[src/rtl/pipe_issue_ctrl_if.sv]
// Decode-to-execute issue bus: decode instruction fields in, issue/hazard
// and writeback sequencing out.
interface pipe_issue_ctrl_if #(
    parameter int NREG = 8,
    parameter int RW   = 3,
    parameter int LATW = 3
);
    logic            id_valid;
    logic [RW-1:0]   id_rs1;
    logic [RW-1:0]   id_rs2;
    logic [RW-1:0]   id_rd;
    logic            id_wr;
    logic [LATW-1:0] id_lat;
    logic            ex_br_taken;
    logic            issue;
    logic            stall;
    logic            flush;
    logic            ex_busy;
    logic            wb_valid;
    logic [RW-1:0]   wb_rd;
    logic            wb_wr;
    logic [NREG-1:0] pend;
    logic [15:0]     stall_cnt;

    modport master (
        output id_valid, id_rs1, id_rs2, id_rd, id_wr, id_lat, ex_br_taken,
        input  issue, stall, flush, ex_busy, wb_valid, wb_rd, wb_wr, pend, stall_cnt
    );

    modport slave (
        input  id_valid, id_rs1, id_rs2, id_rd, id_wr, id_lat, ex_br_taken,
        output issue, stall, flush, ex_busy, wb_valid, wb_rd, wb_wr, pend, stall_cnt
    );
endinterface

[src/rtl/pipe_issue_ctrl.sv]
// Issue/hazard controller for the shared multi-cycle execute unit: scoreboard,
// latency down-counter, and stall/flush/writeback sequencing.
//
//   state  | meaning
//   IDLE   | execute unit empty
//   EXEC   | counting execute latency
//   WB     | single writeback cycle, new issue allowed
module pipe_issue_ctrl #(
    parameter int NREG = 8,
    parameter int RW   = 3,
    parameter int LATW = 3
) (
    input  logic             clk,
    input  logic             reset,
    pipe_issue_ctrl_if.slave bus
);
    typedef enum logic [1:0] {S_IDLE, S_EXEC, S_WB} state_t;

    localparam logic [LATW-1:0] LAT_ONE = {{(LATW-1){1'b0}}, 1'b1};

    state_t          state_q;
    logic [LATW-1:0] cnt_q;
    logic [RW-1:0]   rd_q;
    logic            wr_q;
    logic            ex_busy_q;
    logic            wb_valid_q;
    logic [RW-1:0]   wb_rd_q;
    logic            wb_wr_q;
    logic [NREG-1:0] pend_q;
    logic [NREG-1:0] pend_d;
    logic [15:0]     stall_cnt_q;

    logic            raw;
    logic            waw;
    logic            issue;
    logic            stall;
    logic            flush;
    logic [LATW-1:0] lat_eff;

    assign raw     = pend_q[bus.id_rs1] | pend_q[bus.id_rs2];
    assign waw     = bus.id_wr & pend_q[bus.id_rd];
    assign flush   = bus.ex_br_taken;
    assign issue   = bus.id_valid & ~ex_busy_q & ~raw & ~waw & ~flush;
    assign stall   = bus.id_valid & ~issue & ~flush;
    assign lat_eff = (bus.id_lat == '0) ? LAT_ONE : bus.id_lat;

    // WAW blocks issue on a pending register, so clear and set never collide
    always_comb begin
        pend_d = pend_q;
        if (state_q == S_WB && wb_wr_q)
            pend_d[wb_rd_q] = 1'b0;
        if (issue && bus.id_wr)
            pend_d[bus.id_rd] = 1'b1;
        pend_d[0] = 1'b0;
    end

    always_ff @(posedge clk) begin
        if (reset) begin
            state_q     <= S_IDLE;
            cnt_q       <= '0;
            rd_q        <= '0;
            wr_q        <= 1'b0;
            ex_busy_q   <= 1'b0;
            wb_valid_q  <= 1'b0;
            wb_rd_q     <= '0;
            wb_wr_q     <= 1'b0;
            pend_q      <= '0;
            stall_cnt_q <= '0;
        end else begin
            pend_q <= pend_d;
            if (stall && stall_cnt_q != 16'hFFFF)
                stall_cnt_q <= stall_cnt_q + 16'd1;

            case (state_q)
                S_IDLE, S_WB: begin
                    wb_valid_q <= 1'b0;
                    wb_rd_q    <= '0;
                    wb_wr_q    <= 1'b0;
                    if (issue) begin
                        state_q   <= S_EXEC;
                        cnt_q     <= lat_eff;
                        rd_q      <= bus.id_rd;
                        wr_q      <= bus.id_wr;
                        ex_busy_q <= 1'b1;
                    end else begin
                        state_q   <= S_IDLE;
                        cnt_q     <= '0;
                        ex_busy_q <= 1'b0;
                    end
                end
                S_EXEC: begin
                    if (cnt_q == LAT_ONE) begin
                        state_q    <= S_WB;
                        cnt_q      <= '0;
                        ex_busy_q  <= 1'b0;
                        wb_valid_q <= 1'b1;
                        wb_rd_q    <= rd_q;
                        wb_wr_q    <= wr_q;
                    end else begin
                        cnt_q <= cnt_q - LAT_ONE;
                    end
                end
                default: begin
                    state_q    <= S_IDLE;
                    cnt_q      <= '0;
                    ex_busy_q  <= 1'b0;
                    wb_valid_q <= 1'b0;
                end
            endcase
        end
    end

    assign bus.issue     = issue;
    assign bus.stall     = stall;
    assign bus.flush     = flush;
    assign bus.ex_busy   = ex_busy_q;
    assign bus.wb_valid  = wb_valid_q;
    assign bus.wb_rd     = wb_rd_q;
    assign bus.wb_wr     = wb_wr_q;
    assign bus.pend      = pend_q;
    assign bus.stall_cnt = stall_cnt_q;
endmodule

[src/flat_wrapper.sv]
// flat-port wrapper written by rule: the top's interface ports become plain ports
module pipe_issue_ctrl_flat 
#(
    parameter int NREG = 8,
    parameter int RW   = 3,
    parameter int LATW = 3
)
  (clk, reset, bus_id_valid, bus_id_rs1, bus_id_rs2, bus_id_rd, bus_id_wr, bus_id_lat, bus_ex_br_taken, bus_issue, bus_stall, bus_flush, bus_ex_busy, bus_wb_valid, bus_wb_rd, bus_wb_wr, bus_pend, bus_stall_cnt);
  pipe_issue_ctrl_if #(.NREG(NREG), .RW(RW), .LATW(LATW)) bus_i ();
  input  logic clk;
  input  logic reset;
  input wire logic [$bits(bus_i.id_valid)-1:0] bus_id_valid;
  input wire logic [$bits(bus_i.id_rs1)-1:0] bus_id_rs1;
  input wire logic [$bits(bus_i.id_rs2)-1:0] bus_id_rs2;
  input wire logic [$bits(bus_i.id_rd)-1:0] bus_id_rd;
  input wire logic [$bits(bus_i.id_wr)-1:0] bus_id_wr;
  input wire logic [$bits(bus_i.id_lat)-1:0] bus_id_lat;
  input wire logic [$bits(bus_i.ex_br_taken)-1:0] bus_ex_br_taken;
  output wire logic [$bits(bus_i.issue)-1:0] bus_issue;
  output wire logic [$bits(bus_i.stall)-1:0] bus_stall;
  output wire logic [$bits(bus_i.flush)-1:0] bus_flush;
  output wire logic [$bits(bus_i.ex_busy)-1:0] bus_ex_busy;
  output wire logic [$bits(bus_i.wb_valid)-1:0] bus_wb_valid;
  output wire logic [$bits(bus_i.wb_rd)-1:0] bus_wb_rd;
  output wire logic [$bits(bus_i.wb_wr)-1:0] bus_wb_wr;
  output wire logic [$bits(bus_i.pend)-1:0] bus_pend;
  output wire logic [$bits(bus_i.stall_cnt)-1:0] bus_stall_cnt;
  assign bus_i.id_valid = bus_id_valid;
  assign bus_i.id_rs1 = bus_id_rs1;
  assign bus_i.id_rs2 = bus_id_rs2;
  assign bus_i.id_rd = bus_id_rd;
  assign bus_i.id_wr = bus_id_wr;
  assign bus_i.id_lat = bus_id_lat;
  assign bus_i.ex_br_taken = bus_ex_br_taken;
  assign bus_issue = bus_i.issue;
  assign bus_stall = bus_i.stall;
  assign bus_flush = bus_i.flush;
  assign bus_ex_busy = bus_i.ex_busy;
  assign bus_wb_valid = bus_i.wb_valid;
  assign bus_wb_rd = bus_i.wb_rd;
  assign bus_wb_wr = bus_i.wb_wr;
  assign bus_pend = bus_i.pend;
  assign bus_stall_cnt = bus_i.stall_cnt;
  pipe_issue_ctrl #(.NREG(NREG), .RW(RW), .LATW(LATW)) u_core (.clk(clk), .reset(reset), .bus(bus_i));
endmodule
[config.mk]
export PLATFORM = ihp-sg13g2
export DESIGN_NAME = pipe_issue_ctrl_flat
export DESIGN_NICKNAME = d
export VERILOG_FILES = /design/src/rtl/pipe_issue_ctrl_if.sv /design/src/rtl/pipe_issue_ctrl.sv /design/src/flat_wrapper.sv
export SDC_FILE = /design/constraint.sdc
export NUM_CORES = 1
export LEC_CHECK = 0
export BUFFER_PORTS_ARGS = -buffer_cell sg13g2_buf_2
export CORE_ASPECT_RATIO = 1.75
export CORE_UTILIZATION = 40
export CTS_CLUSTER_DIAMETER = 60
export DETAILED_ROUTE_END_ITERATION = 8
export HOLD_SLACK_MARGIN = 0.12
export PLACE_DENSITY_LB_ADDON = 0.08
export SLEW_MARGIN = 20
export SYNTH_ARGS = -nofsm -noshare
export SYNTH_HDL_FRONTEND = slang
export SYNTH_SLANG_ARGS = --single-unit
[constraint.sdc]
create_clock -name clk -period 1.5 [get_ports clk]
set_input_delay 0.3 -clock clk [delete_from_list [all_inputs] [get_ports clk]]
set_output_delay 0.3 -clock clk [all_outputs]
set_load 0.03 [all_outputs]
==> results, run 1 <==
- The Metal3 capacity usage during global routing is 8.54%.
- The detail route stage leaves a number of antenna-violating nets equal to 0.
- The full die area is 18300 um2.
- By startpoint and endpoint, the worst setup path is classified as reg2out.
- The via density per instance is 5.27.
- The total of buffers placed on input and output ports is 48.
- The worst setup path is captured at an output pin.
- Across the VDD grid, the largest voltage drop is 4.67 mV.
- The clock sink count is 37.
- Per report_power, the clock group accounts for 23.0% of the total.
- The total overflow left after global routing is 0.
- The global router's overall resource usage is 6.98%.
- The layer with the highest usage after global routing is Metal2.
- For this design the ratio of total power to cell area is 387 nW/um2.
- The flow inserted 0 tap cells.
- The global routing Metal2 resource utilization is 20.9%.
- The number of levels the H-tree was split into is 3.
- Clock-pin slew was measured on the worst setup and hold paths at 0.04 ns.
- For this run, the number of Yosys warnings is 1.
- The leakage power of the design is 284 nW.
- Entering global routing, the biggest net connects 9 pins.
- Of the synthesized area, sequential elements account for 45.9%.
- Ranked by total cell area, the synthesized netlist is headed by dfrbpq_1, mux2_1, a21oi_1.
- The maximum clock insertion buffer count is 2.
- The post-detailed-route wirelength per cell is 22.2 um.
- The slowest stage of the critical path belongs to the cell dfrbpq_2.
- Clock tree synthesis selected as its root buffer the cell buf_4.
- After detailed routing, the total wire length is 8660 um.
- For the pin with the worst max-slew slack, the measured transition is 0.301 ns.
- The via count of the first global-routing pass came to 2104.
- The number of standard-cell rows in the floorplan is 34.
- Summed over its instances, the top area cell type makes up 45.9% of the synthesized netlist area.
- The checks that failed: negative setup slack.
- The final cell utilization of the core is 54.6%.
- On the worst path, the slowest cell contributes a delay of 0.22 ns.
- The finished cells cover 5220 um2.
- A synthesized cell averages 16.0 um2.
- The most frequently used cell type in the post-synthesis netlist is dfrbpq_1.
- The wire length of the first global-routing pass is 13800 um.
- Counting I/O delays and the setup requirement, the final critical path takes 1.54 ns.
- The register bit total from synthesis is 37.
- The worst setup skew after layout is 0.00772 ns.
- dfrbpq_1 takes more of the synthesized area than any other cell.
- The hold slack is 0.238 ns.
- Net switching is 17.5% of the power.
- The internal power is 0.00167 W.
- TritonCTS built the clock tree.
- The path class of the tightest hold or removal check is in2reg.
- The number of diodes is 0.
- The mapped netlist covers 3950 um2.
- The required time of the critical path is 1.20 ns.
- The combined flip-flop and latch cell area is 1820 um2.
- In this run the count of I/O pins placed on the die edge is 50.
- The share of the clock period used by the worst path after layout is 102%.
- The cell family contributing the most delay on the critical path is compound AO/OA/AOI/OAI gates.
- Setup repair after global routing could not meet its margin everywhere.
- The initial antenna violation count is 0.
- Together, buffers and inverters on the worst path number 2.
- Across all layers, the routed design uses 2059 vias.
- Max-cap violations in this run came to 0.
- Across all setup checks in the final design, the least slack found is -0.0371 ns.
- After synthesis, the most frequently instantiated cells are dfrbpq_1, a21oi_1, nor2_1, o21ai_1.
- The max-fanout violation count came to 0.
- The critical path goes through mux2_1, a21o_1, a221oi_1, nand2b_1, nand2_2, inv_4, nor2_2, buf_8.
- STA classifies the critical path startpoint as a register.
- The clock network latency to the later pin of the worst-skew pair is 0.23 ns.
- The area occupied by multi-input gates is 1950 um2.
- The first routing iteration left 148 violations.
- Combinational logic burns 9.3% of the power.
- The number of unique standard cell types used by synthesis is 35.
- The run finished, with violations left.
- Headroom to the max-slew limit came out at 88.0%.
- The die is 110 um wide.
- The length of the first detailed-routing pass in iterations is 4.
- The number of setup violations in the final report is 2.
- After filler insertion, the fill cell instance count of the layout stands at 610.
- The fraction of Metal4 tracks used by global routing is 0.103%.
- After the last flow step, the layout net total stands at 407.
- After detailed placement, the total cell area comes to 4940 um2.
- The final number of hold-violating endpoints is 0.
- Of the total power, registers draw 67.7%.
- The die height is 166 um.
- Of all nets on the critical path, the largest fanout is 5.
- The initial utilization of the core area, before any placement, comes to 41.3%.
- The congestion estimate from routability-driven global placement came to 0.527.
- The number of buffers added by the clock tree synthesis step is 9.
- The number of standard cells after synthesis is 247.
- Cells with a size suffix above 1 make up 19.4% of the layout.
- After floorplanning, the core was sized to cover 9560 um2.
- Detailed placement ended at an HPWL of 6900 um.
- From synthesis to final layout, the design area changed by 32.2%.
- Based on the critical path, the design can be clocked at up to 651 MHz.
- The most instantiated flip-flop cell in the synthesis netlist is dfrbpq_1.
- The arrival time at the worst endpoint is 1.24 ns.
- The switching power of the nets is 0.000353 W.
- The DRC violations left is 0.
- The final-report max-slew violation count is 0.
[power groups by stage]
stage / registers, W / logic (W) / clock network (W)
detailed placement: 0.00138 / 0.000178 / 0
CTS: 0.00137 / 0.000184 / 0.000484
finish: 0.00137 / 0.000187 / 0.000465
global placement: 0.00138 / 0.000177 / 0
floorplan: 0.00139 / 0.0000974 / 0
global route: 0.00137 / 0.000208 / 0.000525
[what timing repair did]
item,4_1_cts,5_1_grt
hold buffers,0,0
endpoints found under the hold margin,0,0
gates resized for setup,9,1
setup endpoints to repair,2,20
pin swaps,3,5
setup buffers,11,5
[cells in the final DEF, fill, tap and decap left out, drive strengths merged]
cell and instances:
buf 117, tiehi 37, dfrbpq 37, a21oi 19
o21ai 18, nor2 18, and2 16, mux2 16
nand2 16, inv 15, nand3 13, nand4 13
nor2b 11, nand2b 6, a21o 4, and4 4
xnor2 4, a22oi 4, nor3 4, nand3b 3
and3 3, or2 3, a221oi 2, nor4 2
xor2 2, mux4 1, or3 1, or4 1
tielo 1
[final cells by class]
class | count | area share [%]
sequential | 37 | 34.9
tie | 38 | 5.29
inverter | 12 | 1.36
clock inverter | 3 | 0.313
clock buffer | 9 | 2.50
multi-input combinational | 184 | 37.3
timing repair buffer | 108 | 18.3
[logic make-up after synthesis]
family          share of synthesized area [%]
compound gates                           11.6
xor+xnor                                 2.21
buf+inv                                  4.69
flops                                    45.9
mux                                      8.32
other cells                             0.368
simple gates                             26.9
[worst paths after layout]
check                                         from                       to  slack, ns  cells past startpoint
worst max-delay path            u_core.bus.pend[6]                bus_stall      -0.04                      8
worst min-delay path                         reset      u_core.bus.wb_valid       0.24                      2
worst max register to register  u_core.bus.pend[6]  u_core.bus.stall_cnt[2]       0.03                     12
worst min register to register         u_core.wr_q              u_core.wr_q       0.30                      2
[stage by stage]
step           instances  worst slack (ns)  power, W  TNS, ns
2_1_floorplan        283           0.00418   0.00149        0
3_3_place_gp         366           -0.0681   0.00156   -0.943
3_5_place_dp         366           -0.0806   0.00156    -1.20
4_1_cts              388           -0.0299   0.00204  -0.0483
5_1_grt              391            -0.120   0.00210   -0.868
6_report             391           -0.0371   0.00202  -0.0612
[routing by layer]
layer / routed length (um) / up-vias / share of wire, %
Metal4: 175 / 2 / 2.0
Metal2: 5440 / 878 / 63
Metal1: - / 1147 / -
Metal5: 24 / - / 0.28
Metal3: 3030 / 32 / 35
[registers in the layout, summed over array words and instances (netlist names)]
signal	count
u_core.bus.stall_cnt	16
u_core.bus.wb_valid	1
u_core.bus.pend	7
u_core.cnt_q	3
u_core.state_q	2
u_core.bus.wb_wr	1
u_core.wr_q	1
u_core.bus.wb_rd	3
u_core.rd_q	3
[worst reg2reg max path: stages, from the launching register on]
cell and delay [ns]:
dfrbpq_2 0.22, mux2_1 0.12, a21o_1 0.11, a221oi_1 0.16, buf_1 0.11, buf_1 0.06
buf_1 0.06, buf_1 0.07, o21ai_1 0.06, buf_4 0.09, o21ai_1 0.11, xnor2_1 0.11
and2_1 0.09
No activity file was read; power rests on OpenSTA's default activity.
==> run 2, diff against run 1 <==
--- a/config.mk
+++ b/config.mk
@@ -12,6 +12,7 @@
 export DETAILED_ROUTE_END_ITERATION = 8
 export HOLD_SLACK_MARGIN = 0.12
 export PLACE_DENSITY_LB_ADDON = 0.08
+export SETUP_SLACK_MARGIN = 0.05
 export SLEW_MARGIN = 20
 export SYNTH_ARGS = -nofsm -noshare
 export SYNTH_HDL_FRONTEND = slang
==> run 2 against run 1 <==
The run now ends clean. Worst setup slack better by 0.055 ns. Global-route usage shrank 0.21 points. Sequential power is essentially flat. Via count grew 1.5%.
==> results, run 2 (synthesized netlist as in run 1, its figures left out) <==
- The run finished with clean final reports.
- The repair_antennas step left the layout with diodes totalling 0.
- The hold slack is 0.260 ns.
- The maximum fanout along the worst path is 5.
- The global router's overall resource usage is 6.77%.
- The required time of the critical path is 1.20 ns.
- For this configuration, the core starts out at a cell density of 41.3%.
- The clock-pin slew reported for the worst setup and hold paths after clock tree synthesis is 0.04 ns.
- The length of the first detailed-routing pass in iterations is 4.
- In this run the critical register-to-register path is launched from u_core.bus.pend[6].
- The HPWL reported at the end of detailed placement is 6920 um.
- The setup path with the least slack is of type reg2out.
- The via count of the first global-routing pass is 2044.
- STA classifies the critical path endpoint as an output pin.
- The slack of the critical path is 0.0182 ns.
- The number of cells on the worst reg-to-reg path is 10.
- The post-detailed-route wirelength per cell is 22.6 um.
- The initial antenna violation count came to 0.
- The endpoint identified for the worst register-to-register timing path is u_core.bus.pend[3].
- The final-report max-slew violation count is 0.
- The design received a total of 0 well taps at floorplan.
- The areal power density over the cells is 392 nW/um2.
- The capturing instance or port of the critical path is bus_stall.
- The pin count of the biggest net entering global routing is 9.
- The max-fanout violation count was 0.
- The finished layout cell area is 5100 um2.
- Summed over all layers, the routed wires come to 8610 um.
- The post-placement setup slack is -0.0681 ns.
- Setup violations remaining at the end of the flow were counted as 0.
- The signal on the critical path passes through mux2_1, a21o_1, a221oi_1, nand2b_1, nand2_2, inv_4, nor2_2, buf_8.
- The clock network latency to the later pin of the worst-skew pair is 0.23 ns.
- Fill cells in the final layout number 601.
- In this run the standard cell core region covers 9560 um2.
- The number of levels the H-tree was split into is 3.
- Headroom to the max-slew limit came out at 88.9%.
- The reported max-cap violation count is 0.
- The number of hold buffers added after CTS was 0.
- The kind of start point of the critical path is a register.
- In this run, the number of DRC markers left after iteration 0 of detailed routing was 141.
- The startpoint of the most critical setup path is u_core.bus.pend[6].
- The final number of hold-violating endpoints was 0.
- The wire length of the first global-routing pass is 13400 um.
- TritonCTS built the clock tree.
- Across the VDD grid, the largest voltage drop is 5.46 mV.
- During placement, the flow inserted port buffers numbering 48.
- The flip-flop count of the largest register after layout is 16.
- The number of vias after detailed routing is 2089.
- In the layout the commonest cells are buf_2, buf_1, tiehi.
- The leakage power of the design is 292 nW.
- At the pin with the least slew margin, the transition time is 0.278 ns.
- The overall power consumption is 0.00200 W.
- Timing would allow up to 675 MHz.
- The congestion estimate from routability-driven global placement came to 0.523.
- The master cell of the clock root buffer is buf_4.
- For the worst setup path, the data arrival time is 1.18 ns.
- In the routed layout, each cell is associated on average with a via count of 5.48.
- The worst path needs 1.48 ns of the cycle, external delays included.
- For this run the aggregate overflow at the end of global routing stands at 0.
- For this run, the post-layout net count is 397.
- The die height is 166 um.
- Counting along the longest clock path gives a buffer depth of 2.
- The worst hold path class is in2reg.
- The die is 110 um wide.
- The area occupied by multi-input gates is 1950 um2.
- The combined flip-flop and latch cell area is 1830 um2.
- The I/O pin count is 50.
- The slowest stage of the critical path belongs to the cell dfrbpq_2.
- From synthesis to final layout, the design area changed by 29.2%.
- The worst setup skew after layout is 0.00621 ns.
- The most frequent standard cell in the layout excluding fill and tap cells is buf_2.
- The layout cell share with drive strength beyond 1 is 20.7%.
- The largest stage delay on the critical path is 0.21 ns.
- CTS saw 37 sinks.
- The placed cell area is 4800 um2.
- Setup repair after global routing could not meet its margin everywhere.
- The full die area is 18300 um2.
- The floorplan has 34 rows.
- The detail route stage leaves a number of antenna-violating nets equal to 0.
- The DRC violations left is 0.
- The number of buffers added by the clock tree synthesis step is 9.
- The worst path uses 98.8% of the clock period.
- The register-to-register path setup slack is 0.07 ns.
## run 2: how the worst min path moves through the flow
stage / startpoint / cells past startpoint / to / slack, ns
after global placement: u_core.rd_q[2] / 2 / u_core.rd_q[2] / 0.30
after floorplan: u_core.rd_q[2] / 2 / u_core.rd_q[2] / 0.28
after CTS: reset / 2 / u_core.state_q[0] / 0.26
after global routing: reset / 2 / u_core.state_q[0] / 0.25
after detailed placement: u_core.rd_q[0] / 2 / u_core.rd_q[0] / 0.29
final: reset / 2 / u_core.state_q[0] / 0.26
## run 2: per-stage QoR
stage                     util [%]  cells  setup TNS [ns]
after floorplan                  -    283               0
after global placement        50.2    355          -0.466
after detailed placement      50.2    355          -0.473
after CTS                     53.2    382               0
after global routing          53.3    381          -0.165
final                         53.3    381               0
## run 2: area by class of cell
| class | instances | area share (%) |
|---|---|---|
| clock buffer | 9 | 2.56 |
| clock inverter | 3 | 0.320 |
| inverter | 12 | 1.39 |
| multi-input combinational | 184 | 38.2 |
| sequential | 37 | 35.8 |
| tie | 38 | 5.41 |
| timing repair buffer | 98 | 16.3 |
## run 2: layer usage
layer / part of all wire, % / vias to the layer above / track usage, % / routed length, um
Metal1: - / 1131 / - / -
Metal2: 62 / 909 / 20.2 / 5330
Metal3: 35 / 49 / 8.38 / 3050
Metal4: 2.7 / 0 / 0 / 230
Metal5: 0 / - / 0 / 0
## run 2: what timing repair did
item                                    in CTS  in global routing
endpoints found under the setup margin       2                 21
endpoints found under the hold margin        0                  0
setup buffers                               15                  2
pin swaps                                    4                  9
resized for setup                           10                  7
## run 2: power by group
part	switching, W	internal [W]	total [W]
Combinational	0.000102	0.0000716	0.000174
Sequential	0.0000105	0.00136	0.00137
Clock	0.000233	0.000226	0.000459
## run 2: worst max-delay path, delay by kind of cell (launching register included)
family | cells | cell delay (ns)
multiplexers | 1 | 0.12
flip-flops | 1 | 0.21
AO/OA/AOI/OAI | 2 | 0.26
buffers and inverters | 2 | 0.12
AND/OR/NAND/NOR | 3 | 0.24
==> run 3, diff against run 2 <==
--- a/config.mk
+++ b/config.mk
@@ -12,6 +12,7 @@
 export DETAILED_ROUTE_END_ITERATION = 8
 export HOLD_SLACK_MARGIN = 0.12
 export PLACE_DENSITY_LB_ADDON = 0.08
+export RECOVER_POWER = 25
 export SETUP_SLACK_MARGIN = 0.05
 export SLEW_MARGIN = 20
 export SYNTH_ARGS = -nofsm -noshare
==> run 3 against run 2 <==
Sequential power about the same. Non-clock buffer count stayed put. Sequential share of layout area rose by 0.19 points.
==> results, run 3 (synthesized netlist as in run 1, its figures left out) <==
- The master cell of the clock root buffer is buf_4.
- Prior to clock tree synthesis, the placed netlist has a worst setup slack of -0.0681 ns.
- The reported max-cap violation count is 0.
- The flip-flop count of the largest register after layout is 16.
- For this block, the via count after detailed routing is 2093.
- The initial antenna violation count is 0.
- The slew of the pin with the lowest slew margin is 0.282 ns.
- The post-detailed-route wirelength per cell is 22.6 um.
- Summing all non-filler instances in the final layout gives an area of 5070 um2.
- The number of setup violations in the final report is 0.
- The floorplan has 34 rows.
- The die height is 166 um.
- Of all nets on the critical path, the largest fanout is 5.
- The total of buffers placed on input and output ports is 48.
- The largest stage delay on the critical path is 0.21 ns.
- In this run, the combinational gates consume 8.6% of the power.
- STA puts the critical path data required time at 1.20 ns.
- The full die area is 18300 um2.
- The clock sink count is 37.
- The final critical path time including I/O delays and setup is 1.48 ns.
- The kind of start point of the critical path is a register.
- The clock network latency to the later pin of the worst-skew pair is 0.23 ns.
- At the end of routability-driven placement, the weighted congestion stood at 0.523.
- Clock-pin slew was measured on the worst setup and hold paths at 0.04 ns.
- The switching power of the nets is 0.000348 W.
- The final number of hold-violating endpoints is 0.
- The flow inserted 0 tap cells.
- The path type of the worst setup path is reg2out.
- The max-fanout violation count is 0.
- The internal portion of the total power is 0.00165 W.
- The final sum of negative setup slack is 0 ns.
- The repair_antennas step left the layout with diodes totalling 0.
- The flow ran to the end, and the final reports show no timing, DRC or antenna violations.
- In the routed design, unresolved DRC markers number 0.
- The die is 110 um wide.
- The worst pin sits at a relative slew slack of 88.7%.
- The top cell types in the final layout, fill and taps aside, are buf_1, buf_2, tiehi.
- The number of nets in the layout is 397.
- The final-report max-slew violation count was 0.
- The worst setup path is captured at an output pin.
- The library cell used most frequently in the layout, excluding fill and tap cells, is buf_1.
- The count of non-filler cells in the finished layout is 381.
- The critical path's slowest cell is dfrbpq_2.
- The pre-antenna-repair detailed-routing pass consisted of 6 iterations.
- The worst path uses 98.4% of the clock period.
- TritonCTS built the clock tree.
- The sum of buffers and inverters on the critical path is 3.
- The placed cell area is 4800 um2.
- The layout cell share with drive strength beyond 1 is 16.8%.
- In this design, the largest share of critical-path delay is due to multiplexers.
- 50 I/O pins were placed.
- The first global-routing pass estimated 13400 um of wire.
- In this run the number of H-tree levels came out at 3.
- The share of power burned in registers is 68.3%.
- The critical path goes through mux2_1, mux4_1, nor3_2, buf_2, nand2_2, inv_4, nor2_2, buf_8.
- The longest clock path from root to sink contains 2 buffers.
- At the worst endpoint, the arrival time is 1.18 ns.
- The maximum clock frequency is 677 MHz.
- The share of total power dissipated in the clock network is 23.1%.
- The fraction of power spent switching nets is 17.4%.
- The global router's overall resource usage is 6.77%.
- The via density per instance is 5.49.
- The areal power density over the cells is 395 nW/um2.
- The remaining antenna violation count after routing is 0.
- The area of the core is 9560 um2.
- The worst setup skew after layout is 0.00679 ns.
- For this configuration, the core starts out at a cell density of 41.3%.
- The number of buffers added by the clock tree synthesis step is 9.
- The filler cells instantiated in the layout total 607.
- The leakage power of the design is 292 nW.
- In this run, the number of DRC markers left after iteration 0 of detailed routing was 147.
- In the post-route analysis, the smallest setup slack over all paths is 0.0237 ns.
- Buffers inserted to repair hold after CTS numbered 0.
- The tightest min-delay check is of the in2reg type.
- Entering global routing, the biggest net connects 9 pins.
- The routed wire length is 8610 um.
- The HPWL reported at the end of detailed placement is 6920 um.
- The via count of the first global-routing pass was 2044.
- Global routing finished with a remaining overflow of 0.
- The maximum ir drop on the vdd rail is 5.47 mV.
- Setup repair after global routing could not meet its margin everywhere.
- On the final layout, the worst hold slack is 0.261 ns.
- After detailed placement, the design holds a cell count of 355.
- Compared with the post-synthesis result, the final layout area differs by 28.6%.
## run 3: changes by cell type in the layout (fill, tap and decap cells not counted)
cell,previous run,this run
buf_1,43,58
buf_2,53,38
## run 3: final cells by class
type	count	area, um2	share of cell area [%]
clock buffers	9	131	2.58
inverters	12	70.8	1.39
flip-flops and latches	37	1830	36.0
repair buffers	98	804	15.8
tie cells	38	276	5.44
clock inverters	3	16.3	0.322
multi-input cells	184	1950	38.4
## run 3: final timing paths
check / end / from / slack (ns) / cells after the start
worst max-delay path: bus_stall / u_core.bus.pend[6] / 0.02 / 8
worst max register to register: u_core.bus.pend[3] / u_core.bus.pend[6] / 0.08 / 10
worst min register to register: u_core.bus.wb_valid / u_core.bus.wb_valid / 0.31 / 2
worst min-delay path: u_core.state_q[0] / reset / 0.26 / 2
## run 3: routing by layer
layer	GRT usage, %	wire length (um)	vias up
Metal1	-	-	1131
Metal2	20.2	5310	914
Metal3	8.38	3070	48
Metal4	0	241	0
Metal5	0	0	-
## run 3: metrics by stage
step | utilization (%) | total power (W)
2_1_floorplan | - | 0.00149
3_3_place_gp | 50.2 | 0.00154
5_1_grt | 53.1 | 0.00207
3_5_place_dp | 50.2 | 0.00155
6_report | 53.1 | 0.00200
4_1_cts | 53.2 | 0.00201
## run 3: worst reg2reg max path, delay by kind of cell (launching register included)
family	cells	stage delay (ns)
flip-flops	1	0.21
AO/OA/AOI/OAI	1	0.12
AND/OR/NAND/NOR	3	0.26
buffers and inverters	4	0.37
multiplexers	2	0.33
## run 3: power groups by stage
stage	Sequential, W	Clock [W]	Combinational (W)
CTS	0.00137	0.000473	0.000170
detailed placement	0.00138	0	0.000162
global placement	0.00138	0	0.000161
finish	0.00137	0.000462	0.000172
global route	0.00137	0.000513	0.000190
floorplan	0.00139	0	0.000102
## run 3: what timing repair did
item | 4_1_cts | 5_1_grt
setup buffers | 15 | 2
resized for setup | 10 | 7
pin swaps | 4 | 9
endpoints found under the setup margin | 2 | 21
